<file path="config.mk">
export PLATFORM = ihp-sg13g2
export DESIGN_NAME = adder_acc
export DESIGN_NICKNAME = d
export VERILOG_FILES = /design/src/rtl/adder_acc.sv
export SDC_FILE = /design/constraint.sdc
export NUM_CORES = 1
export LEC_CHECK = 0
export BUFFER_PORTS_ARGS = -buffer_cell sg13g2_buf_2
export CAP_MARGIN = 20
export CORE_AREA = 30 30 93 96
export CTS_CLUSTER_DIAMETER = 50
export CTS_CLUSTER_SIZE = 6
export DETAILED_ROUTE_END_ITERATION = 10
export DIE_AREA = 0 0 123 126
export SYNTH_ARGS = -nofsm -noshare
export SYNTH_HDL_FRONTEND = slang
export SYNTH_SLANG_ARGS = --single-unit
export TNS_END_PERCENT = 20
</file>
<file path="constraint.sdc">
create_clock -name clk -period 1.7 [get_ports clk]
set_input_delay 0.085 -clock clk [delete_from_list [all_inputs] [get_ports clk]]
set_output_delay 0.085 -clock clk [all_outputs]
set_load 0.02 [all_outputs]
</file>
<file path="src/rtl/adder_acc.sv">
// Registered add/sub/accumulate/load unit with carry/borrow, sticky overflow and optional saturation.
// One-cycle latency through a single output register; in_ready = !out_valid || out_ready.
module adder_acc #(
  parameter int unsigned WIDTH = 4,
  parameter bit          SAT   = 1'b0
) (
  input  logic             clk,
  input  logic             rst_n,
  input  logic             in_valid,
  output logic             in_ready,
  input  logic [WIDTH-1:0] a,
  input  logic [WIDTH-1:0] b,
  input  logic [1:0]       mode,
  output logic             out_valid,
  input  logic             out_ready,
  output logic [WIDTH-1:0] q,
  output logic             cout,
  output logic             ovf
);

  typedef enum logic {
    ST_EMPTY = 1'b0,
    ST_FULL  = 1'b1
  } state_e;

  typedef enum logic [1:0] {
    MODE_ADD  = 2'd0,
    MODE_SUB  = 2'd1,
    MODE_ACC  = 2'd2,
    MODE_LOAD = 2'd3
  } mode_e;

  localparam logic [WIDTH-1:0] ALL_ONES = '1;

  state_e           state_q, state_d;
  logic [WIDTH-1:0] q_q, q_d;
  logic [WIDTH-1:0] acc_q, acc_d;
  logic             cout_q, cout_d;
  logic             ovf_q, ovf_d;

  mode_e            op;
  logic             accept;
  logic [WIDTH-1:0] add_rhs;
  logic [WIDTH:0]   add_sum;
  logic [WIDTH-1:0] sub_diff;
  logic             sub_borrow;

  assign op       = mode_e'(mode);
  assign in_ready = (state_q == ST_EMPTY) || out_ready;
  assign accept   = in_valid && in_ready;

  // Add and accumulate share one adder; only the second operand differs.
  assign add_rhs    = (op == MODE_ACC) ? acc_q : b;
  assign add_sum    = {1'b0, a} + {1'b0, add_rhs};
  assign sub_diff   = a - b;
  assign sub_borrow = (a < b);

  always_comb begin
    state_d = state_q;
    q_d     = q_q;
    cout_d  = cout_q;
    acc_d   = acc_q;
    ovf_d   = ovf_q;
    if (accept) begin
      state_d = ST_FULL;
      case (op)
        MODE_ADD, MODE_ACC: begin
          cout_d = add_sum[WIDTH];
          q_d    = (SAT && add_sum[WIDTH]) ? ALL_ONES : add_sum[WIDTH-1:0];
        end
        MODE_SUB: begin
          cout_d = sub_borrow;
          q_d    = (SAT && sub_borrow) ? '0 : sub_diff;
        end
        MODE_LOAD: begin
          cout_d = 1'b0;
          q_d    = a;
        end
      endcase
      // Accumulator tracks the delivered (possibly saturated) result.
      if (op == MODE_ACC) begin
        acc_d = q_d;
      end
      if (op == MODE_LOAD) begin
        acc_d = a;
        ovf_d = 1'b0;
      end else begin
        ovf_d = ovf_q | cout_d;
      end
    end else if (out_ready) begin
      state_d = ST_EMPTY;
    end
  end

  always_ff @(posedge clk or negedge rst_n) begin
    if (!rst_n) begin
      state_q <= ST_EMPTY;
      q_q     <= '0;
      cout_q  <= 1'b0;
      acc_q   <= '0;
      ovf_q   <= 1'b0;
    end else begin
      state_q <= state_d;
      q_q     <= q_d;
      cout_q  <= cout_d;
      acc_q   <= acc_d;
      ovf_q   <= ovf_d;
    end
  end

  assign out_valid = (state_q == ST_FULL);
  assign q         = q_q;
  assign cout      = cout_q;
  assign ovf       = ovf_q;

  // A stalled result must not change underneath the consumer.
  hold_stable_a: assert property (@(posedge clk) disable iff (!rst_n)
    (out_valid && !out_ready) |=> (out_valid && $stable(q) && $stable(cout)));

endmodule

</file>
==> Word level (Yosys, flattened, before mapping) <==
Index checks and enable logic that the tools add are counted.
{ "totals": {"register_bits": 11, "input_bits": 14, "elab_cells": 29} }
{ "op_classes": {"n_addsub": 2, "order_cmp": 1, "eq_ne": 3, "mux": 9, "bitwise_logic": 2, "n_reduce_logical": 7} }
{ "op_table": {"columns": ["cell", "n"], "rows": [
  ["$mux 4", 3],
  ["$pmux 4 s3", 1],
  ["$add 4x4->5", 1],
  ["$eq 2x2->1 const B", 2],
  ["$lt 4x4->1", 1],
  ["$mux 1", 4],
  ["$reduce_bool 2->1", 2],
  ["$sub 4x4->4", 1],
  ["$pmux 1 s3", 1],
  ["$eq 2x1->1 const B", 1],
  ["$logic_not 2->1", 1],
  ["$reduce_and 2->1", 1],
  ["$reduce_or 2->1", 1],
  ["$logic_and 1x1->1", 1],
  ["$logic_or 1x1->1", 1],
  ["$not 1->1", 1],
  ["$or 1x1->1", 1]
]} }

==> Logic depth before layout (Yosys ltp) <==
Gate-level depths: netlist of run 1.
{ "depth": {"word_depth": 7, "depth_mapped": 8, "ltp_nobuf": 7} }

==> Least setup slack after synthesis of run 1 <==
No wires, ideal clock.
{ "synth_path": {"path_type": "input-to-reg", "startpoint": "in mode[1]", "endpoint": "reg q_q[3], in the netlist q[3]", "arrival_ps": 1099, "slack_ps": 466, "cell_stages": 7, "path_buffers": 0, "cell_sequence": "nor2b_2 and3_1 o21ai_1 a221oi_1 or3_2 and4_1 a221oi_1"} }
{ "synth_between": {"elab_chain_len": 4, "elab_cells_between_ends": 8, "classes_between": "1 x add/sub; 3 x eq/ne; 2 x mux; 2 x reduce/logical"} }
{ "synth_rtl": {"columns": ["item", "line", "rtl"], "rows": [
  ["start, declared", "13", "input logic [1:0] mode,"],
  ["$eq 2x2->1", "53, 66", null],
  ["$mux 4", "53", "assign add_rhs = (op == MODE_ACC) ? acc_q : b;"],
  ["$add 4x4->5", "54", "assign add_sum = {1'b0, a} + {1'b0, add_rhs};"],
  ["$pmux 4 s3 *", "66", "case (op)"],
  ["end signal, assigned", "104", "q_q <= q_d;"],
  ["end, declared", "36", "logic [WIDTH-1:0] q_q, q_d;"]
]} }
Mark *: on every way between the ends. The rest lies on a longest branch, timed or not.
A chain may end at the register's enable or synchronous reset.

==> Worst setup path in the final report of run 1 <==
{ "layout_path": {"startpoint": "reg acc_q[0]", "endpoint": "reg acc_q[3]"} }
{ "layout_between": {"elab_chain_len": 5} }
{ "layout_rtl": {"columns": ["item", "line", "rtl"], "rows": [
  ["start, declared", "37", "logic [WIDTH-1:0] acc_q, acc_d;"],
  ["start signal, assigned", "100", "acc_q <= '0;"],
  ["start signal, assigned", "106", "acc_q <= acc_d;"],
  ["$mux 4", "53", null],
  ["$add 4x4->5", "54", null],
  ["$pmux 4 s3", "66", null],
  ["$mux 4", "81", "if (op == MODE_ACC) begin"],
  ["$mux 4", "84", "if (op == MODE_LOAD) begin"]
]} }
Every way passes these cells. The select of a mux whose other input is x is not followed.

==> run summary, run 1 <==
Commonest non-fill, non-tap cell in the layout -> buf_2
Power Dens Cells -> 423.5 nW/um^2
Most frequent cells in the layout -> buf_2 (24), nor2_1 (15), o21ai_1 (11), dfrbpq_1 (11)
Vias per cell -> 5.933
Core box area -> 4010 um^2
FF-to-FF End -> acc_q[3]
Clock Tree Buf Depth -> 2
Seq pwr share -> 0.601
Vias in the first global route -> 837
Tcrit/Tclk final -> 0.8063
Global Route Usage Sum -> 0.02912
Hold Startpoint -> in_valid
Cells after DPL -> 131
Unrepaired setup endpoints after global routing -> no
Routability Congestion -> 0.5104
Synth-to-Final Area Change -> 14.54%
Crit end category -> register
Nets@finish -> 150
Fin cells -> 135
Seq/Total Area, Yosys -> 0.3511
CP arrival -> 1400 ps
Xor and xnor fraction of the mapped netlist area -> 0.06620
Reg2Reg Launch Point -> acc_q[0]
Setup TNS -> 0 ps
Post-Route WL -> 3187 um
Synth Flop Type -> dfrbpq_1
Clock group share of total power -> 0.121
Final ANT Viol Nets -> 0
Worst hold slack -> 88.93 ps
DR WL/cell -> 23.61 um
Type of the tightest min-delay check -> input pin to register
CP required -> 1730 ps
H-tree depth -> 1
Dpl hpwl -> 2713 um
FF/Latch Area -> 538.9 um^2
F_max -> 729.6 MHz
ANT cells -> 0
Io pins -> 22
Syn Nets -> 124
Outcome -> finished clean
Largest net degree at the start of global routing -> 9
Clock slew at reported path FFs -> 70 ps
GRT overflow -> 0
Vias -> 801
Clk sinks -> 11
Comb pwr share -> 0.278
Initial antenna violation count -> 0
Footprint of the multi-input gates -> 932.6 um^2
TritonCTS clock tree -> done
Critical path class -> register to register
Max cap viols -> 0
Internal Power -> 0.5572 mW
Cts bufs inserted -> 3
Largest family of logic cells by synthesized area -> simple AND/OR/NAND/NOR gates
Max-slew violation count -> 0
Synth Instances -> 110
Die Y -> 126 um
Initial Util -> 0.3828
Post-synthesis cell type count -> 25
Mux cell area share after synthesis -> 0.08511
Net Sw Frac -> 0.2515
Resized Gates After CTS -> 0
Largest fanout on the critical path -> 6
Compound-Gate Fraction of Synth Area -> 0.1761
Router iterations before antenna repair -> 4
Mean Syn Cell Area -> 13.95 um^2
Reg2reg setup slack -> 330 ps
Row count -> 17
Hold_buf cts -> 0
Seq cells post-synth -> 11
Pleak -> 146.5 nW
Tap Cells -> 0
Setup-failing EPs final -> 0
Port bufs -> 21
CP Launch Type -> register
Die area -> 15500 um^2
DR iter-0 viols -> 28
Final Hold Viols -> 0
Die W -> 123 um
Max-fanout violation count -> 0
Min cycle time layout -> 1371 ps
Post-CTS setup buffer count -> 0
Worst Skew -> 6.712 ps
Worst reg2reg path depth -> 7
Maximum vdd drop -> 1.538 mV
Mapped Area -> 1535 um^2
Total power -> 0.7446 mW
Net Sw Power -> 0.1873 mW
Layout cell share with drive strength beyond 1 -> 0.2148
Clock latency on the worst-skew pair -> 170 ps
First-pass GRT wire length -> 5126 um
Drt drc -> 0
Slew headroom -> 0.8537
Ys Warns -> 1
Post-synthesis simple-gate area fraction -> 0.2802
Clock root cell -> buf_2
Least-Margin Pin Slew -> 366.8 ps
# fillers -> 260
Hold Path End -> out_valid
Worst Hold Depth -> 2
[cell type report]
class                   instances  share of cell area
multi-input cells              88              0.5304
flip-flops and latches         11              0.3065
repair buffers                 23              0.1166
inverters                       9             0.02786
clock buffers                   3             0.01548
clock inverters                 1            0.003096
[worst max-delay path by stage]
stage | start | endpoint | slack, ps | depth (start not counted)
2_1_floorplan | mode[1] | q[3] | 470 | 7
3_5_place_dp | mode[1] | acc_q[3] | 200 | 8
5_1_grt | acc_q[0] | acc_q[3] | 220 | 7
6_report | acc_q[0] | acc_q[3] | 330 | 7
4_1_cts | acc_q[0] | q[2] | 360 | 7
3_3_place_gp | mode[1] | q[3] | 270 | 8
[kinds of logic (layout without fill, tap and decap cells)]
logic type,Yosys count,after routing
xor+xnor,7,7
mux,7,7
compound gates,25,25
simple gates,49,49
buf+inv,11,36
flops,11,11
[cells in the mapped netlist, types with 2 or more instances]
cell type / n / area share
mux2_1: 5 / 0.059
nand3_1: 2 / 0.012
a221oi_1: 6 / 0.057
nor2_1: 15 / 0.071
nand2b_1: 4 / 0.024
mux2_2: 2 / 0.026
xnor2_1: 7 / 0.066
inv_1: 9 / 0.032
and3_1: 2 / 0.017
a21o_1: 2 / 0.017
dfrbpq_1: 11 / 0.35
nor4_1: 2 / 0.014
a21oi_1: 4 / 0.024
nand2_1: 10 / 0.047
and2_1: 6 / 0.035
buf_1: 2 / 0.0095
a22oi_1: 2 / 0.014
nor2b_1: 2 / 0.012
o21ai_1: 11 / 0.065
[flip-flops by register name (all words and copies together) (netlist names)]
name and count:
acc_q 4, q 4, cout 1, out_valid 1, ovf 1
[routing by layer]
layer | share of wire | wire length, um | track usage
Metal5 | 0 | 0 | 0
Metal3 | 0.44 | 1407 | 0.04367
Metal2 | 0.55 | 1744 | 0.07708
Metal4 | 0.011 | 35 | 0
[worst max-delay path, cell delays in order (launching register included)]
cell      delay [ps]
dfrbpq_1         220
and2_1           100
o21ai_1           90
and2_1           100
a221oi_1         330
nor4_1           130
a21o_1           130
a221oi_1         130
[power groups by stage]
stage	sequential [mW]	clock [mW]	combinational, mW
3_3_place_gp	0.453	0	0.205
5_1_grt	0.453	0.102	0.230
3_5_place_dp	0.453	0	0.210
2_1_floorplan	0.466	0	0.121
4_1_cts	0.449	0.0915	0.210
6_report	0.448	0.0904	0.207
[stage by stage]
stage	utilization	area, um^2	setup WS, ps
finish	0.4385	1758	329.4
global route	0.4385	1758	224.2
CTS	0.4385	1758	364.9
detailed placement	0.4303	1725	199.8
global placement	0.4303	1725	269.2
floorplan	-	1535	466.1
Note: power is estimated with default switching activity, not from simulation.
==> run 2, diff against run 1 <==
clock period = 1.4 ns   (was 1.7 ns; I/O delays follow)
==> run 2 against run 1 <==
Against the previous run:
- register-to-register slack lost 240 ps
- cell count is 3.7% higher
- critical endpoint unchanged
- final area grew 2.3%
- fmax grew 4.9%
- clock skew fell by 0.97 ps
- non-clock buffer count up 5
- first-iteration DRC count is 100% higher
- sequential power increased by 22%
- count of clock-buffer cells in the layout unchanged
- routed wire length up 4.1%
==> run summary, run 2 (same netlist as run 1, synthesis figures left out) <==
Outcome -> finished clean (unchanged)
Max-fanout violation count -> 0 (unchanged)
Worst reg2reg path depth -> 8 (was 7)
Hold_buf cts -> 0 (unchanged)
TritonCTS clock tree -> done (unchanged)
Setup-failing EPs final -> 0 (unchanged)
Tcrit/Tclk final -> 0.9333 (was 0.8063)
Crit end category -> register (unchanged)
Clock latency on the worst-skew pair -> 170 ps (about the same)
Nets@finish -> 155 (was 150)
Cell Chain, Critical Path -> and2_1, o21ai_1, and2_1, a221oi_1, buf_2, or2_2, a21o_1, a221oi_1 (was and2_1, o21ai_1, and2_1, a221oi_1, nor4_1, a21o_1, a221oi_1)
Setup TNS -> 0 ps (unchanged)
CP required -> 1440 ps (was 1730 ps)
Io pins -> 22 (unchanged)
Layout cell share with drive strength beyond 1 -> 0.2214 (was 0.2148)
DR iter-0 viols -> 56 (was 28)
CP arrival -> 1340 ps (was 1400 ps)
Core box area -> 4010 um^2 (unchanged)
DR WL/cell -> 23.70 um (was 23.61 um)
Slew headroom -> 0.8918 (was 0.8537)
Critical path's top delay family -> compound AO/OA/AOI/OAI gates (unchanged)
Unrepaired setup endpoints after global routing -> no (unchanged)
Vias in the first global route -> 880 (was 837)
CP Launch Type -> register (unchanged)
Critical path class -> register to register (unchanged)
Hold Path End -> out_valid (unchanged)
Global Route Usage Sum -> 0.03015 (was 0.02912)
Largest net degree at the start of global routing -> 9 (unchanged)
F_max -> 765.3 MHz (was 729.6 MHz)
First-pass GRT wire length -> 5356 um (was 5126 um)
Die Y -> 126 um (unchanged)
Fin area -> 1798 um^2 (was 1758 um^2)
Tap Cells -> 0 (unchanged)
Drt drc -> 0 (unchanged)
Worst Skew -> 5.743 ps (was 6.712 ps)
Initial antenna violation count -> 0 (unchanged)
Reg2reg setup slack -> 90 ps (was 330 ps)
Least-Margin Pin Slew -> 271.2 ps (was 366.8 ps)
Clock slew at reported path FFs -> 70 ps (about the same)
H-tree depth -> 1 (unchanged)
Pleak -> 142.9 nW (was 146.5 nW)
Post-CTS setup buffer count -> 0 (unchanged)
Synth-to-Final Area Change -> 17.14% (was 14.54%)
Worst Hold Depth -> 2 (unchanged)
Critical path depth in cells -> 8 (was 7)
Final ANT Viol Nets -> 0 (unchanged)
Most frequent cells in the layout -> buf_2 (25), nor2_1 (15), o21ai_1 (11) (was buf_2 (24), nor2_1 (15), o21ai_1 (11), dfrbpq_1 (11))
Worst hold slack -> 72.75 ps (was 88.93 ps)
ANT cells -> 0 (unchanged)
Router iterations before antenna repair -> 4 (unchanged)
Clock Tree Buf Depth -> 2 (unchanged)
Commonest non-fill, non-tap cell in the layout -> buf_2 (unchanged)
Clock root cell -> buf_2 (unchanged)
Dpl hpwl -> 2838 um (was 2713 um)
Final Hold Viols -> 0 (unchanged)
Max incr delay on CP -> 220 ps (was 330 ps)
Clk sinks -> 11 (unchanged)
Die area -> 15500 um^2 (unchanged)
Row count -> 17 (unchanged)
Crit path buf inv count -> 1 (was 0)
Min cycle time layout -> 1307 ps (was 1371 ps)
Power Dens Cells -> 509.3 nW/um^2 (was 423.5 nW/um^2)
Slowest-stage cell, CP -> dfrbpq_2 (was a221oi_1)
Routability Congestion -> 0.5054 (was 0.5104)
FF-to-FF End -> acc_q[3] (unchanged)
Type of the tightest min-delay check -> input pin to register (unchanged)
Max-slew violation count -> 0 (unchanged)
Hold Startpoint -> in_valid (unchanged)
Vias -> 856 (was 801)
Cts bufs inserted -> 3 (unchanged)
Maximum vdd drop -> 1.938 mV (was 1.538 mV)
Port bufs -> 21 (unchanged)
Initial Util -> 0.3828 (unchanged)
Post-Route WL -> 3318 um (was 3187 um)
Vias per cell -> 6.114 (was 5.933)
Placed cell areas -> 1762 um^2 (was 1725 um^2)
Reg2Reg Launch Point -> acc_q[0] (unchanged)
Die W -> 123 um (unchanged)
Largest fanout on the critical path -> 6 (unchanged)
GRT overflow -> 0 (unchanged)
Max cap viols -> 0 (unchanged)
## run 2: cell types whose count changed in the layout (fill, tap and decap cells not counted), sizes merged
cell  delta
buf      +5
## run 2: what timing repair did
item / in CTS / in global routing
hold endpoints to repair: 0 / 0
setup endpoints to repair: 0 / 1
resized for setup: 0 / 2
## run 2: layout make-up
type                    count  area (um^2)
clock buffers               3        27.22
clock inverters             1        5.443
fillers                   264         2212
inverters                   9        48.99
multi-input cells          88        932.6
flip-flops and latches     11        540.7
repair buffers             28        243.1
## run 2: worst max-delay path by stage
stage          slack, ps        to      from
4_1_cts               90  acc_q[3]  acc_q[0]
5_1_grt               20  acc_q[3]  acc_q[0]
3_3_place_gp         100  acc_q[3]   mode[1]
3_5_place_dp          60  acc_q[3]   mode[1]
6_report              90  acc_q[3]  acc_q[0]
2_1_floorplan        180      q[3]   mode[1]
## run 2: metal layers
| layer | track usage | share of wire | wire, um |
|---|---|---|---|
| Metal5 | 0 | 0 | 0 |
| Metal4 | 0 | 0.022 | 73 |
| Metal2 | 0.08157 | 0.55 | 1825 |
| Metal3 | 0.04390 | 0.43 | 1419 |
## run 2: through the flow
step                total power [mW]  cells  utilization  setup slack (ps)
floorplan                     0.7125    110            -             181.1
global placement              0.8030    136       0.4394             102.8
detailed placement            0.8111    136       0.4394             61.96
CTS                           0.9214    140       0.4475             85.39
global route                  0.9646    140       0.4484             15.23
finish                        0.9158    140       0.4484             93.34
## run 2: power breakdown
| part | total [mW] | switching [mW] | internal, mW |
|---|---|---|---|
| Combinational | 0.257 | 0.135 | 0.122 |
| Sequential | 0.546 | 0.0319 | 0.514 |
| Clock | 0.113 | 0.0676 | 0.0451 |
==> run 3, diff against run 2 <==
REMOVE_ABC_BUFFERS = 1   (was unset)
==> run 3 against run 2 <==
Against the previous run:
- first-iteration DRC count rose by 61%
- setup slack lost 31 ps
- register-to-register slack worse by 30 ps
- clock power down 4%
- hold slack better by 16 ps
- clock skew hardly changed
- combinational power is 2% higher
- count of clock-buffer cells in the layout stayed put
- sequential power barely moved
- final area is 0.71% higher
- utilization increased by 0.32 points
- power up 0.24%
==> run summary, run 3 (same netlist as run 1, synthesis figures left out) <==
Initial Util -> 0.3828 (unchanged)
Global Route Usage Sum -> 0.03022 (was 0.03015)
Dpl hpwl -> 2917 um (was 2838 um)
Maximum vdd drop -> 1.643 mV (was 1.938 mV)
Tcrit/Tclk final -> 0.9556 (was 0.9333)
Type of the tightest min-delay check -> input pin to asynchronous set/reset pin (was input pin to register)
Seq pwr share -> 0.597 (was 0.596)
Port bufs -> 21 (unchanged)
Largest fanout on the critical path -> 4 (was 6)
Router iterations before antenna repair -> 4 (unchanged)
Worst Skew -> 5.519 ps (was 5.743 ps)
Reg2reg setup slack -> 60 ps (was 90 ps)
Worst reg2reg path depth -> 8 (unchanged)
DR iter-0 viols -> 90 (was 56)
Drt drc -> 0 (unchanged)
Clock Tree Buf Depth -> 2 (unchanged)
Max cap viols -> 0 (unchanged)
Min cycle time layout -> 1338 ps (was 1307 ps)
CP Launch Type -> register (unchanged)
F_max -> 747.4 MHz (was 765.3 MHz)
Layout cell share with drive strength beyond 1 -> 0.2113 (was 0.2214)
Synth-to-Final Area Change -> 17.97% (was 17.14%)
Die area -> 15500 um^2 (unchanged)
Most frequent cells in the layout -> buf_2 (24), nor2_1 (15), o21ai_1 (11) (was buf_2 (25), nor2_1 (15), o21ai_1 (11))
Io pins -> 22 (unchanged)
Routability Congestion -> 0.5054 (unchanged)
Initial antenna violation count -> 0 (unchanged)
Die W -> 123 um (unchanged)
Critical Path Source -> acc_q[0] (unchanged)
Final Hold Viols -> 0 (unchanged)
Clock slew at reported path FFs -> 70 ps (about the same)
Core box area -> 4010 um^2 (unchanged)
CP arrival -> 1350 ps (was 1340 ps)
Hold_buf cts -> 0 (unchanged)
Final ANT Viol Nets -> 0 (unchanged)
GRT overflow -> 0 (unchanged)
Largest net degree at the start of global routing -> 9 (unchanged)
FF-to-FF End -> q[3] (was acc_q[3])
Commonest non-fill, non-tap cell in the layout -> buf_2 (unchanged)
Vias per cell -> 6.141 (was 6.114)
Max-fanout violation count -> 0 (unchanged)
Comb pwr share -> 0.285 (was 0.281)
Nets@finish -> 157 (was 155)
DR WL/cell -> 24.42 um (was 23.70 um)
Least-Margin Pin Slew -> 272.5 ps (was 271.2 ps)
Post-Route WL -> 3468 um (was 3318 um)
Critical path class -> register to register (unchanged)
CP Capture Point -> q[3] (was acc_q[3])
Die Y -> 126 um (unchanged)
H-tree depth -> 1 (unchanged)
ANT cells -> 0 (unchanged)
Footprint of the multi-input gates -> 932.6 um^2 (unchanged)
Clock latency on the worst-skew pair -> 160 ps (was 170 ps)
Slew headroom -> 0.8913 (was 0.8918)
Power Dens Cells -> 507.0 nW/um^2 (was 509.3 nW/um^2)
# fillers -> 253 (was 264)
Core occupancy in the finished layout -> 0.4516 (was 0.4484)
Tap Cells -> 0 (unchanged)
Reg2Reg Launch Point -> acc_q[0] (unchanged)
Net Sw Power -> 0.2351 mW (was 0.2343 mW)
Vias in the first global route -> 854 (was 880)
Crit end category -> register (unchanged)
FF/Latch Area -> 540.7 um^2 (unchanged)
Vias -> 872 (was 856)
Pleak -> 145.4 nW (was 142.9 nW)
Cts bufs inserted -> 3 (unchanged)
TritonCTS clock tree -> done (unchanged)
Clk sinks -> 11 (unchanged)
Row count -> 17 (unchanged)
Outcome -> finished clean (unchanged)
Setup-failing EPs final -> 0 (unchanged)
CP required -> 1410 ps (was 1440 ps)
Internal Power -> 0.6828 mW (was 0.6813 mW)
Clock root cell -> buf_2 (unchanged)
Net Sw Frac -> 0.2561 (was 0.2558)
Total power -> 0.9180 mW (was 0.9158 mW)
Max-slew violation count -> 0 (unchanged)
Clock group share of total power -> 0.118 (was 0.123)
First-pass GRT wire length -> 5371 um (was 5356 um)
-- run 3: metal layers --
metal,vias to the layer above,GRT usage,routed length (um)
Metal1,456,-,-
Metal4,0,0,89
Metal5,-,0,0
Metal3,18,0.04300,1453
Metal2,398,0.08306,1925
-- run 3: layout make-up --
cell class	instances	share of cell area
Sequential cell	11	0.2986
Clock buffer	3	0.01503
Inverter	9	0.02705
Multi-Input combinational cell	88	0.5150
Timing Repair Buffer	30	0.1413
Clock inverter	1	0.003006
-- run 3: power groups by stage --
stage	clock network (mW)	logic [mW]	registers [mW]
final	0.109	0.262	0.548
after global routing	0.124	0.286	0.554
after floorplan	0	0.145	0.566
after CTS	0.113	0.260	0.547
after detailed placement	0	0.261	0.553
after global placement	0	0.253	0.552
-- run 3: worst max-delay path: stages, from the launching register on --
cell and delay (ps):
dfrbpq_2 220, and2_1 90, o21ai_1 100, and2_1 100, a221oi_1 240, buf_1 140, o21ai_1 80, and4_1 110
a221oi_1 110
-- run 3: worst min-delay path by stage --
| stage | from | to | slack, ps | depth (start not counted) |
|---|---|---|---|---|
| after floorplan | mode[0] | ovf | 150 | 1 |
| after global placement | in_valid | out_valid | 240 | 2 |
| after detailed placement | in_valid | out_valid | 260 | 2 |
| after CTS | in_valid | out_valid | 80 | 2 |
| after global routing | rst_n | acc_q[0] | 80 | 1 |
| final | rst_n | acc_q[0] | 90 | 1 |
-- run 3: timing repair --
item                                    4_1_cts  5_1_grt
setup buffers                                 0        2
endpoints found under the setup margin        0        3
resized for setup                             0        1
-- run 3: stage by stage --
stage / cell area, um^2 / setup WS [ps] / TNS (ps) / hold slack [ps] / cells
after detailed placement: 1762 / -10.68 / -10.68 / 256.3 / 136
final: 1811 / 62.09 / 0 / 88.42 / 142
after CTS: 1794 / 16.50 / 0 / 80.50 / 140
after floorplan: 1520 / 147.8 / 0 / 151.9 / 108
after global placement: 1762 / 98.12 / 0 / 244.9 / 136
after global routing: 1811 / -3.964 / -3.964 / 84.90 / 142
